File: config.mk
export PLATFORM = asap7
export DESIGN_NAME = ps2_keyboard_rx
export DESIGN_NICKNAME = d
export VERILOG_FILES = /design/src/rtl/ps2_pkg.sv /design/src/rtl/ps2_line_filter.sv /design/src/rtl/ps2_keyboard_rx.sv
export SDC_FILE = /design/constraint.sdc
export NUM_CORES = 1
export LEC_CHECK = 0
export BUFFER_PORTS_ARGS = -buffer_cell BUFx4_ASAP7_75t_R
export CORE_MARGIN = 2
export CORE_UTILIZATION = 60
export CORNER = TC
export DETAILED_ROUTE_END_ITERATION = 8
export GPL_ROUTABILITY_DRIVEN = 0
export PLACE_DENSITY_LB_ADDON = 0.12
export SYNTH_ARGS = -nofsm -noshare
export SYNTH_HDL_FRONTEND = slang
export SYNTH_HIERARCHICAL = 1
export SYNTH_MINIMUM_KEEP_SIZE = 0
export SYNTH_SLANG_ARGS = --single-unit
File: constraint.sdc
# times in ps, capacitances in fF
create_clock -name clk -period 630 [get_ports clk]
set_input_delay 126 -clock clk [delete_from_list [all_inputs] [get_ports clk]]
set_output_delay 126 -clock clk [all_outputs]
set_load 10 [all_outputs]
File: src/rtl/ps2_pkg.sv
// ps2_pkg
// Shared definitions for the PS/2 keyboard receiver:
//   - Set-2 prefix bytes (extended / break)
//   - frame length and idle line level
//   - frame FSM state encoding
//   - odd-parity helper over data+parity bits
package ps2_pkg;

  localparam logic [7:0] PS2_PREFIX_EXT = 8'hE0;
  localparam logic [7:0] PS2_PREFIX_BRK = 8'hF0;
  localparam int         PS2_FRAME_BITS = 11;
  // Both PS/2 lines idle high (open collector with pull-ups).
  localparam logic       PS2_LINE_IDLE  = 1'b1;

  typedef enum logic [1:0] {
    IDLE  = 2'd0,
    SHIFT = 2'd1,
    CHECK = 2'd2
  } frame_state_e;

  // True when the 8 data bits plus the parity bit carry an odd number of ones.
  function automatic logic odd_parity_ok(input logic [8:0] bits);
    return ^bits;
  endfunction

endpackage

File: src/rtl/ps2_line_filter.sv
// ps2_line_filter
// Conditions one raw PS/2 line into the system clock domain.
//   clk       in   system clock
//   rst_n     in   asynchronous active-low reset
//   line_raw  in   raw pin level, asynchronous
//   line_sync out  line after a 2-flop synchroniser
//   line_filt out  synchronised line after a FILTER_LEN stability filter
//   fall      out  one-cycle strobe on a filtered 1->0 transition
// The filtered level only changes after FILTER_LEN consecutive synchronised
// samples disagree with it, so short glitches never produce a strobe.
module ps2_line_filter
  import ps2_pkg::*;
#(
  parameter int FILTER_LEN = 8
) (
  input  logic clk,
  input  logic rst_n,
  input  logic line_raw,
  output logic line_sync,
  output logic line_filt,
  output logic fall
);

  localparam int CNT_W = $clog2(FILTER_LEN) + 1;
  localparam logic [CNT_W-1:0] CNT_LAST = CNT_W'(FILTER_LEN - 1);
  localparam logic [CNT_W-1:0] CNT_ZERO = {CNT_W{1'b0}};
  localparam logic [CNT_W-1:0] CNT_ONE  = {{(CNT_W-1){1'b0}}, 1'b1};

  logic [1:0]       sync_r;
  logic             filt_r;
  logic [CNT_W-1:0] cnt_r;
  logic             fall_r;

  logic [CNT_W-1:0] cnt_nxt_s;
  logic             filt_nxt_s;
  logic             fall_nxt_s;

  // Stability counter: counts samples that disagree with the filtered level.
  always_comb begin
    cnt_nxt_s  = CNT_ZERO;
    filt_nxt_s = filt_r;
    fall_nxt_s = 1'b0;
    if (sync_r[1] != filt_r) begin
      if (cnt_r >= CNT_LAST) begin
        filt_nxt_s = sync_r[1];
        cnt_nxt_s  = CNT_ZERO;
        // Disagreeing with a high filtered level means the line went low.
        fall_nxt_s = filt_r;
      end else begin
        cnt_nxt_s = cnt_r + CNT_ONE;
      end
    end else begin
      cnt_nxt_s = CNT_ZERO;
    end
  end

  // Synchroniser, filter state and strobe registers.
  always_ff @(posedge clk or negedge rst_n) begin
    if (!rst_n) begin
      sync_r <= {2{PS2_LINE_IDLE}};
      filt_r <= PS2_LINE_IDLE;
      cnt_r  <= CNT_ZERO;
      fall_r <= 1'b0;
    end else begin
      sync_r <= {sync_r[0], line_raw};
      filt_r <= filt_nxt_s;
      cnt_r  <= cnt_nxt_s;
      fall_r <= fall_nxt_s;
    end
  end

  assign line_sync = sync_r[1];
  assign line_filt = filt_r;
  assign fall      = fall_r;

endmodule

File: src/rtl/ps2_keyboard_rx.sv
// ps2_keyboard_rx
// PS/2 keyboard receiver: deserialises device-to-host frames and decodes
// Set-2 make/break sequences (with E0 extended prefix) into one-cycle events.
//   clk          in   system clock (CLK_HZ), rising edge
//   rst_n        in   asynchronous active-low reset
//   ps2_clk      in   raw PS/2 clock pin
//   ps2_data     in   raw PS/2 data pin
//   key_code     out  scan code of the last event, held
//   key_valid    out  one-cycle make pulse
//   key_released out  one-cycle break pulse
//   key_extended out  event was E0-prefixed, held with key_code
//   frame_err    out  one-cycle pulse on a discarded frame
// Optional feature: define PS2_PARITY_CHECK_EN to discard frames whose
// data+parity bits do not have odd parity; otherwise parity is ignored.
module ps2_keyboard_rx
  import ps2_pkg::*;
#(
  parameter int CLK_HZ         = 100_000_000,
  parameter int FILTER_LEN     = 8,
  parameter int TIMEOUT_CYCLES = 200_000
) (
  input  logic       clk,
  input  logic       rst_n,
  input  logic       ps2_clk,
  input  logic       ps2_data,
  output logic [7:0] key_code,
  output logic       key_valid,
  output logic       key_released,
  output logic       key_extended,
  output logic       frame_err
);

  // A zero timeout falls back to 2 ms worth of system clocks.
  localparam logic [31:0] TMO_LIMIT = (TIMEOUT_CYCLES > 0) ? 32'(TIMEOUT_CYCLES)
                                                           : 32'(CLK_HZ / 500);
  // Bits shifted after the start bit: 8 data, parity, stop (index 0..9).
  localparam logic [3:0]  LAST_BIT  = 4'(PS2_FRAME_BITS - 2);

  // Line front end
  logic clk_fall_s;
  logic data_sync_s;
  logic clk_sync_unused_s;
  logic clk_filt_unused_s;
  logic data_filt_unused_s;
  logic data_fall_unused_s;

  ps2_line_filter #(
    .FILTER_LEN (FILTER_LEN)
  ) u_clk_filter (
    .clk       (clk),
    .rst_n     (rst_n),
    .line_raw  (ps2_clk),
    .line_sync (clk_sync_unused_s),
    .line_filt (clk_filt_unused_s),
    .fall      (clk_fall_s)
  );

  // Data is only sampled on clean clock falls, so its synchroniser suffices.
  ps2_line_filter #(
    .FILTER_LEN (FILTER_LEN)
  ) u_data_filter (
    .clk       (clk),
    .rst_n     (rst_n),
    .line_raw  (ps2_data),
    .line_sync (data_sync_s),
    .line_filt (data_filt_unused_s),
    .fall      (data_fall_unused_s)
  );

  // Frame FSM, timeout and decoder state
  frame_state_e state_r,    state_nxt_s;
  logic [3:0]   bit_cnt_r,  bit_cnt_nxt_s;
  logic [9:0]   shift_r,    shift_nxt_s;
  logic [31:0]  tmo_cnt_r,  tmo_cnt_nxt_s;
  logic         ext_pend_r, ext_pend_nxt_s;
  logic         brk_pend_r, brk_pend_nxt_s;

  // Registered outputs
  logic [7:0]   key_code_r,     key_code_nxt_s;
  logic         key_valid_r,    key_valid_nxt_s;
  logic         key_released_r, key_released_nxt_s;
  logic         key_extended_r, key_extended_nxt_s;
  logic         frame_err_r,    frame_err_nxt_s;

  logic         frame_good_s;
  logic         timeout_s;
  logic [7:0]   rx_byte_s;

  assign rx_byte_s = shift_r[7:0];
  assign timeout_s = (tmo_cnt_r >= TMO_LIMIT);

  // Frame acceptance: stop bit high, plus odd parity when checking is built in.
  always_comb begin
`ifdef PS2_PARITY_CHECK_EN
    frame_good_s = shift_r[9] & odd_parity_ok(shift_r[8:0]);
`else
    frame_good_s = shift_r[9];
`endif
  end

  // Timeout counter: cleared in IDLE and on every fall, saturates at the limit.
  always_comb begin
    tmo_cnt_nxt_s = tmo_cnt_r;
    if (state_r == IDLE) begin
      tmo_cnt_nxt_s = 32'd0;
    end else if (clk_fall_s) begin
      tmo_cnt_nxt_s = 32'd0;
    end else if (tmo_cnt_r < TMO_LIMIT) begin
      tmo_cnt_nxt_s = tmo_cnt_r + 32'd1;
    end else begin
      tmo_cnt_nxt_s = tmo_cnt_r;
    end
  end

  // Frame FSM next state, shifter, prefix decoder and output pulses.
  always_comb begin
    state_nxt_s        = state_r;
    bit_cnt_nxt_s      = bit_cnt_r;
    shift_nxt_s        = shift_r;
    ext_pend_nxt_s     = ext_pend_r;
    brk_pend_nxt_s     = brk_pend_r;
    key_code_nxt_s     = key_code_r;
    key_extended_nxt_s = key_extended_r;
    key_valid_nxt_s    = 1'b0;
    key_released_nxt_s = 1'b0;
    frame_err_nxt_s    = 1'b0;

    case (state_r)
      IDLE: begin
        // A fall with data high is a glitch, not a start bit.
        if (clk_fall_s && !data_sync_s) begin
          state_nxt_s   = SHIFT;
          bit_cnt_nxt_s = 4'd0;
        end else begin
          state_nxt_s = IDLE;
        end
      end

      SHIFT: begin
        if (clk_fall_s) begin
          shift_nxt_s = {data_sync_s, shift_r[9:1]};
          if (bit_cnt_r == LAST_BIT) begin
            state_nxt_s = CHECK;
          end else begin
            bit_cnt_nxt_s = bit_cnt_r + 4'd1;
          end
        end else if (timeout_s) begin
          state_nxt_s     = IDLE;
          frame_err_nxt_s = 1'b1;
          ext_pend_nxt_s  = 1'b0;
          brk_pend_nxt_s  = 1'b0;
        end else begin
          state_nxt_s = SHIFT;
        end
      end

      CHECK: begin
        state_nxt_s = IDLE;
        if (!frame_good_s) begin
          frame_err_nxt_s = 1'b1;
          ext_pend_nxt_s  = 1'b0;
          brk_pend_nxt_s  = 1'b0;
        end else if (rx_byte_s == PS2_PREFIX_EXT) begin
          ext_pend_nxt_s = 1'b1;
        end else if (rx_byte_s == PS2_PREFIX_BRK) begin
          brk_pend_nxt_s = 1'b1;
        end else begin
          key_code_nxt_s     = rx_byte_s;
          key_extended_nxt_s = ext_pend_r;
          if (brk_pend_r) begin
            key_released_nxt_s = 1'b1;
          end else begin
            key_valid_nxt_s = 1'b1;
          end
          ext_pend_nxt_s = 1'b0;
          brk_pend_nxt_s = 1'b0;
        end
      end

      default: begin
        state_nxt_s    = IDLE;
        ext_pend_nxt_s = 1'b0;
        brk_pend_nxt_s = 1'b0;
      end
    endcase
  end

  // State, datapath and output registers.
  always_ff @(posedge clk or negedge rst_n) begin
    if (!rst_n) begin
      state_r        <= IDLE;
      bit_cnt_r      <= 4'd0;
      shift_r        <= 10'd0;
      tmo_cnt_r      <= 32'd0;
      ext_pend_r     <= 1'b0;
      brk_pend_r     <= 1'b0;
      key_code_r     <= 8'h00;
      key_valid_r    <= 1'b0;
      key_released_r <= 1'b0;
      key_extended_r <= 1'b0;
      frame_err_r    <= 1'b0;
    end else begin
      state_r        <= state_nxt_s;
      bit_cnt_r      <= bit_cnt_nxt_s;
      shift_r        <= shift_nxt_s;
      tmo_cnt_r      <= tmo_cnt_nxt_s;
      ext_pend_r     <= ext_pend_nxt_s;
      brk_pend_r     <= brk_pend_nxt_s;
      key_code_r     <= key_code_nxt_s;
      key_valid_r    <= key_valid_nxt_s;
      key_released_r <= key_released_nxt_s;
      key_extended_r <= key_extended_nxt_s;
      frame_err_r    <= frame_err_nxt_s;
    end
  end

  assign key_code     = key_code_r;
  assign key_valid    = key_valid_r;
  assign key_released = key_released_r;
  assign key_extended = key_extended_r;
  assign frame_err    = frame_err_r;

endmodule
==> results.json, run 1 <==
{
  "outcome": "completed",
  "core_area_um2": 76.5,
  "synthesis.instances": 306,
  "cts_tree": "built",
  "num_antenna_cells": 0,
  "finalHoldViolCount": 0,
  "yosys_warnings": 34,
  "total_power_mw": 0.173,
  "wl_m3_um": 342,
  "fillers": 393,
  "grt_use_total": 0.0543,
  "cts_sinks": 71,
  "worstSetupStartpointType": "register",
  "synth.cell_area_um2": 47.8,
  "fmax_ghz": 3.19,
  "leakagePower_nw": 38.7,
  "worst_slew_pin_slew_ps": 183,
  "clk_pin_slew_worst_paths_ps": 34,
  "cts_resized": 0,
  "holdPathStages": 1,
  "skew_ps": 6.63,
  "wl_m4_um": 53,
  "totalWireLength_um": 689,
  "fin_cells": 460,
  "clk_latency_ps": 64,
  "hp-class": "register to register",
  "area_growth_pct": 14.5,
  "drive_gt1_frac": 0.225,
  "fp-row-count": 32,
  "rsz0062_at_grt": "no",
  "grt_max_degree": 72,
  "synth_area_per_cell_um2": 0.156,
  "chipWidth_um": 12.9,
  "dpl.hpwl_um": 486,
  "drv.max_cap_violation_count": 0,
  "fin_util": 0.716,
  "ir_drop_v": 0.00118,
  "worstPathMaxFanout": 4,
  "cp_data_required_time_ps": 673,
  "wl_per_cell_um": 1.50,
  "grt_overflow": 0,
  "clk_path_buf_depth": 2,
  "nets": 395,
  "dp_worst_setup_slack_ps": 327,
  "dp_cells": 444,
  "clock-root-buffer": "BUFx2",
  "end_kind": "register",
  "max_slew_margin": 0.427,
  "pin_count": 16,
  "final.min_clock_period_ps": 314,
  "hold_buffers": 0,
  "finalMaxSlewViolations": 0,
  "vias": 2830,
  "crit_type": "register to register",
  "finalSetupViolCount": 0,
  "viasPerCell": 6.15,
  "drc": 0,
  "grt_pass1_vias": 2623,
  "fp.dieH_um": 12.9,
  "initial_utilization": 0.625,
  "arrival_ps": 357,
  "dieArea_um2": 167,
  "finalSetupTns_ps": 0,
  "cts_made_buffers": 9,
  "layout_worst_path_cycle_share": 0.498,
  "cts_setup_buffers": 0,
  "io_buffers": 15,
  "rr_worst_depth": 6,
  "wl_m2_um": 276,
  "ctsHtreeMaxLevel": 3,
  "setup_slack_ps": 316,
  "drt_iter0_drc": 109,
  "drtAntennaViolNets": 0,
  "grt_first_pass_wirelength_mm": 1.21,
  "power_density_mw_per_mm2": 3160,
  "drt_first_pass_iters": 2
}
[state kept, by name, summed over array words and instances, names as in the netlist]
name	flops
u_clk_filter/line_filt	1
key_code	8
tmo_cnt_r	32
shift_r	10
brk_pend_r	1
ext_pend_r	1
u_data_filter/sync_r	2
state_r	2
u_clk_filter/fall	1
frame_err	1
u_clk_filter/sync_r	2
bit_cnt_r	4
key_released	1
key_valid	1
u_clk_filter/cnt_r	3
key_extended	1
[where the power goes]
part	switching (mW)	internal, mW
Sequential	0.00677	0.0791
Combinational	0.00943	0.00623
Clock	0.0469	0.0246
Total	0.0631	0.110
[cell type report]
cell class                 instances  area, um2  share of cell area
timing repair buffer              15       1.53              0.0280
clock inverter                     5      0.394             0.00719
clock buffer                      11      0.904              0.0165
tie                               71       3.11              0.0567
tap                               64       1.87              0.0341
inverter                          50       2.19              0.0399
multi-input combinational        173       17.8               0.326
sequential                        71       26.9               0.492
[metrics by stage]
stage | hold WS, ps | instance area (um2)
after floorplan | 46.6 | 50.8
after global placement | 46.9 | 53.5
after detailed placement | 47.1 | 53.5
after CTS | 42.6 | 54.7
after global routing | 46.2 | 54.7
final | 42.5 | 54.7
[layout by cell type (no fill, tap or decap), drive strengths merged, types with 13 or more instances in the layout]
cell type,instances
AO21,25
BUF,26
NOR2,22
NAND2,15
AND2,18
TIEHI,71
AND3,13
AND4,14
DFFASRHQN,71
INV,55
OA21,16
[critical path, stage by stage (launching register included)]
cell and delay (ps):
DFFASRHQNx1 80, OR4x1 56, NOR2x1 20, AND5x1 47, NAND2x1 19, OR5x1 57, AOI21x1 15
[path summary, 6_finish.rpt]
check / startpoint / end / slack [ps]
max: tmo_cnt_r[4]$_DFFE_PN0P_ / tmo_cnt_r[17]$_DFFE_PN0P_ / 316
min: u_clk_filter/sync_r[0]$_DFF_PN1_ / u_clk_filter/sync_r[1]$_DFF_PN1_ / 43
max reg2reg: tmo_cnt_r[4]$_DFFE_PN0P_ / tmo_cnt_r[17]$_DFFE_PN0P_ / 316
min reg2reg: u_clk_filter/sync_r[0]$_DFF_PN1_ / u_clk_filter/sync_r[1]$_DFF_PN1_ / 43
max in group asynchronous: rst_n / u_data_filter/sync_r[1]$_DFF_PN1_ / 450
min in group asynchronous: rst_n / key_code[1]$_DFFE_PN0P_ / 83
[per-layer routing]
metal | track usage | share of wire
M3 | 0.103 | 0.50
M6 | 0 | 0
M7 | 0 | 0
M2 | 0.131 | 0.40
M4 | 0.0136 | 0.077
M5 | 0.0194 | 0.025
No activity file was read; power rests on OpenSTA's default activity.
==> run 2: changes to the inputs <==
--- a/config.mk
+++ b/config.mk
@@ -5,9 +5,10 @@
 export SDC_FILE = /design/constraint.sdc
 export NUM_CORES = 1
 export LEC_CHECK = 0
+export ABC_AREA = 1
 export BUFFER_PORTS_ARGS = -buffer_cell BUFx4_ASAP7_75t_R
 export CORE_MARGIN = 2
-export CORE_UTILIZATION = 60
+export CORE_UTILIZATION = 56
 export CORNER = TC
 export DETAILED_ROUTE_END_ITERATION = 8
 export GPL_ROUTABILITY_DRIVEN = 0
==> constraint.sdc (replaced) <==
# times in ps, capacitances in fF
create_clock -name clk -period 270 [get_ports clk]
set_input_delay 54 -clock clk [delete_from_list [all_inputs] [get_ports clk]]
set_output_delay 54 -clock clk [all_outputs]
set_load 10 [all_outputs]
==> run 2 against run 1 <==
Non-clock buffer count increased by 37. Hold slack got worse by 37 ps. Critical path depth increased by 1. Critical path type unchanged. Largest power group unchanged. Highest routed layer unchanged.
==> results.json, run 2 <==
{
  "outcome": "completed",
  "cp_data_required_time_ps": 318,
  "dieArea_um2": 194,
  "leakagePower_nw": 50.5,
  "worst_slew_pin_slew_ps": 118,
  "worstSetupStartpointType": "register",
  "ir_drop_v": 0.00247,
  "regMostFlops": "tmo_cnt_r",
  "final_design_area_no_fill_um2": 65.6,
  "crit_path_end": "tmo_cnt_r[0]$_DFFE_PN0P_",
  "grt_pass1_vias": 3350,
  "total_power_mw": 0.410,
  "clk_latency_ps": 66,
  "synth_area_per_cell_um2": 0.143,
  "dpl-instance-area_um2": 63.6,
  "grt_overflow": 0,
  "wl_per_cell_um": 1.48,
  "synthesis.instances": 386,
  "vias": 3477,
  "max_slew_margin": 0.632,
  "fmax_ghz": 3.79,
  "dp_worst_setup_slack_ps": 8.23,
  "synth.cell_area_um2": 55.3,
  "hp-class": "input port to asynchronous set/reset pin",
  "fp.dieH_um": 13.9,
  "r2r_end": "tmo_cnt_r[0]$_DFFE_PN0P_",
  "rsz0062_at_grt": "yes",
  "pin_count": 16,
  "totalWireLength_um": 859,
  "fin_cells": 582,
  "final_cell_mix": "DFFASRHQNx1 (71), TIEHIx1 (71), NOR2x1 (63)",
  "chipWidth_um": 13.9,
  "dp_cells": 558,
  "drive_gt1_frac": 0.216,
  "finalSetupTns_ps": 0,
  "drc": 0,
  "reg2reg_from": "tmo_cnt_r[11]$_DFFE_PN0P_",
  "core_area_um2": 96.1,
  "grt_use_total": 0.0568,
  "io_buffers": 15,
  "fin_util": 0.682,
  "num_antenna_cells": 0,
  "drt_iter0_drc": 40,
  "yosys_warnings": 34,
  "cts_resized": 0,
  "wl_m3_um": 451,
  "power_density_mw_per_mm2": 6260,
  "ff2ff_setup_slack_ps": 6,
  "end_kind": "register",
  "fillers": 518,
  "drv.max_cap_violation_count": 0,
  "area_growth_pct": 18.5,
  "cts_sinks": 71,
  "highest_layer": "M5",
  "largest_reg_flops": 32,
  "cts_made_buffers": 9,
  "setup_slack_ps": 6.46,
  "crit_start": "tmo_cnt_r[11]$_DFFE_PN0P_",
  "worstPathMaxFanout": 5,
  "fp-row-count": 36,
  "final.min_clock_period_ps": 264,
  "skew_ps": 6.97,
  "clock-root-buffer": "BUFx2",
  "clk_path_buf_depth": 2,
  "finalMaxSlewViolations": 0,
  "clk_pin_slew_worst_paths_ps": 41,
  "regArea_um2": 26.9,
  "rr_worst_depth": 7,
  "grt_first_pass_wirelength_mm": 1.48,
  "layout_worst_path_cycle_share": 0.976,
  "finalHoldViolCount": 0,
  "drt_first_pass_iters": 2,
  "wl_m4_um": 59,
  "viasPerCell": 5.97,
  "initial_utilization": 0.576,
  "finalSetupViolCount": 0,
  "multi_input_area_um2": 24.7,
  "nets": 509,
  "ctsHtreeMaxLevel": 3,
  "arrival_ps": 312,
  "grt_max_degree": 40,
  "wl_m2_um": 335,
  "drtAntennaViolNets": 0,
  "crit_type": "register to register",
  "cts_tree": "built",
  "holdWs_ps": 5.41,
  "dpl.hpwl_um": 660
}
==> run 2: cell types whose count changed in the layout (fill, tap and decap cells not counted), sizes merged, moves of 6 or more <==
| cell | delta |
|---|---|
| NAND2 | +24 |
| NOR2 | +45 |
| OA21 | -13 |
| XNOR2 | -7 |
| AND4 | -11 |
| AOI21 | +7 |
| BUF | +36 |
| NAND3 | +6 |
| INV | +6 |
| OAI21 | +30 |
==> run 2: what timing repair did <==
action | 4_1_cts | 5_1_grt
endpoints found under the setup margin | 0 | 8
setup buffers | 0 | 3
hold buffers | 3 | 2
endpoints found under the hold margin | 16 | 2
==> run 2: report_power, final <==
group	internal [mW]	leakage, nW	switching, mW	total (mW)
Clock	0.0492	1.35	0.120	0.169
Sequential	0.185	10.2	0.0101	0.195
Combinational	0.0179	39.0	0.0282	0.0461
Total	0.252	50.5	0.158	0.410
==> run 2: worst max-delay path, cell delays in order, from the launching register on <==
cell and delay, ps:
DFFASRHQNx1 85, NOR3x1 29, NOR2x1 17, AOI21x1 23, NOR2x1 35, INVx2 19
AND2x2 25, NOR2x1 10
==> run 2: cell type report <==
type,count,area share
inverters,55,0.0380
multi-input cells,245,0.376
clock buffers,10,0.0111
well taps,72,0.0320
flip-flops and latches,71,0.411
clock inverters,6,0.00845
repair buffers,52,0.0761
tie cells,71,0.0474
==> run 2: routing by layer <==
layer / up-vias / GRT usage
M1: 1376 / -
M2: 1952 / 0.126
M3: 127 / 0.119
M4: 22 / 0.0140
M5: 0 / 0.0162
M6: 0 / 0
M7: - / 0
==> run 2: how the worst min path moves through the flow <==
stage                                      from                                  to  slack (ps)  depth (start not counted)
6_report                                  rst_n             key_code[6]$_DFFE_PN0P_           5                          2
5_1_grt                                   rst_n             key_code[6]$_DFFE_PN0P_           5                          2
4_1_cts                                 ps2_clk    u_clk_filter/sync_r[0]$_DFF_PN1_           3                          2
3_5_place_dp   u_clk_filter/sync_r[0]$_DFF_PN1_    u_clk_filter/sync_r[1]$_DFF_PN1_          47                          1
3_3_place_gp   u_clk_filter/sync_r[0]$_DFF_PN1_    u_clk_filter/sync_r[1]$_DFF_PN1_          47                          1
2_1_floorplan                             rst_n  u_clk_filter/line_filt$_DFFE_PN1P_          27                          0
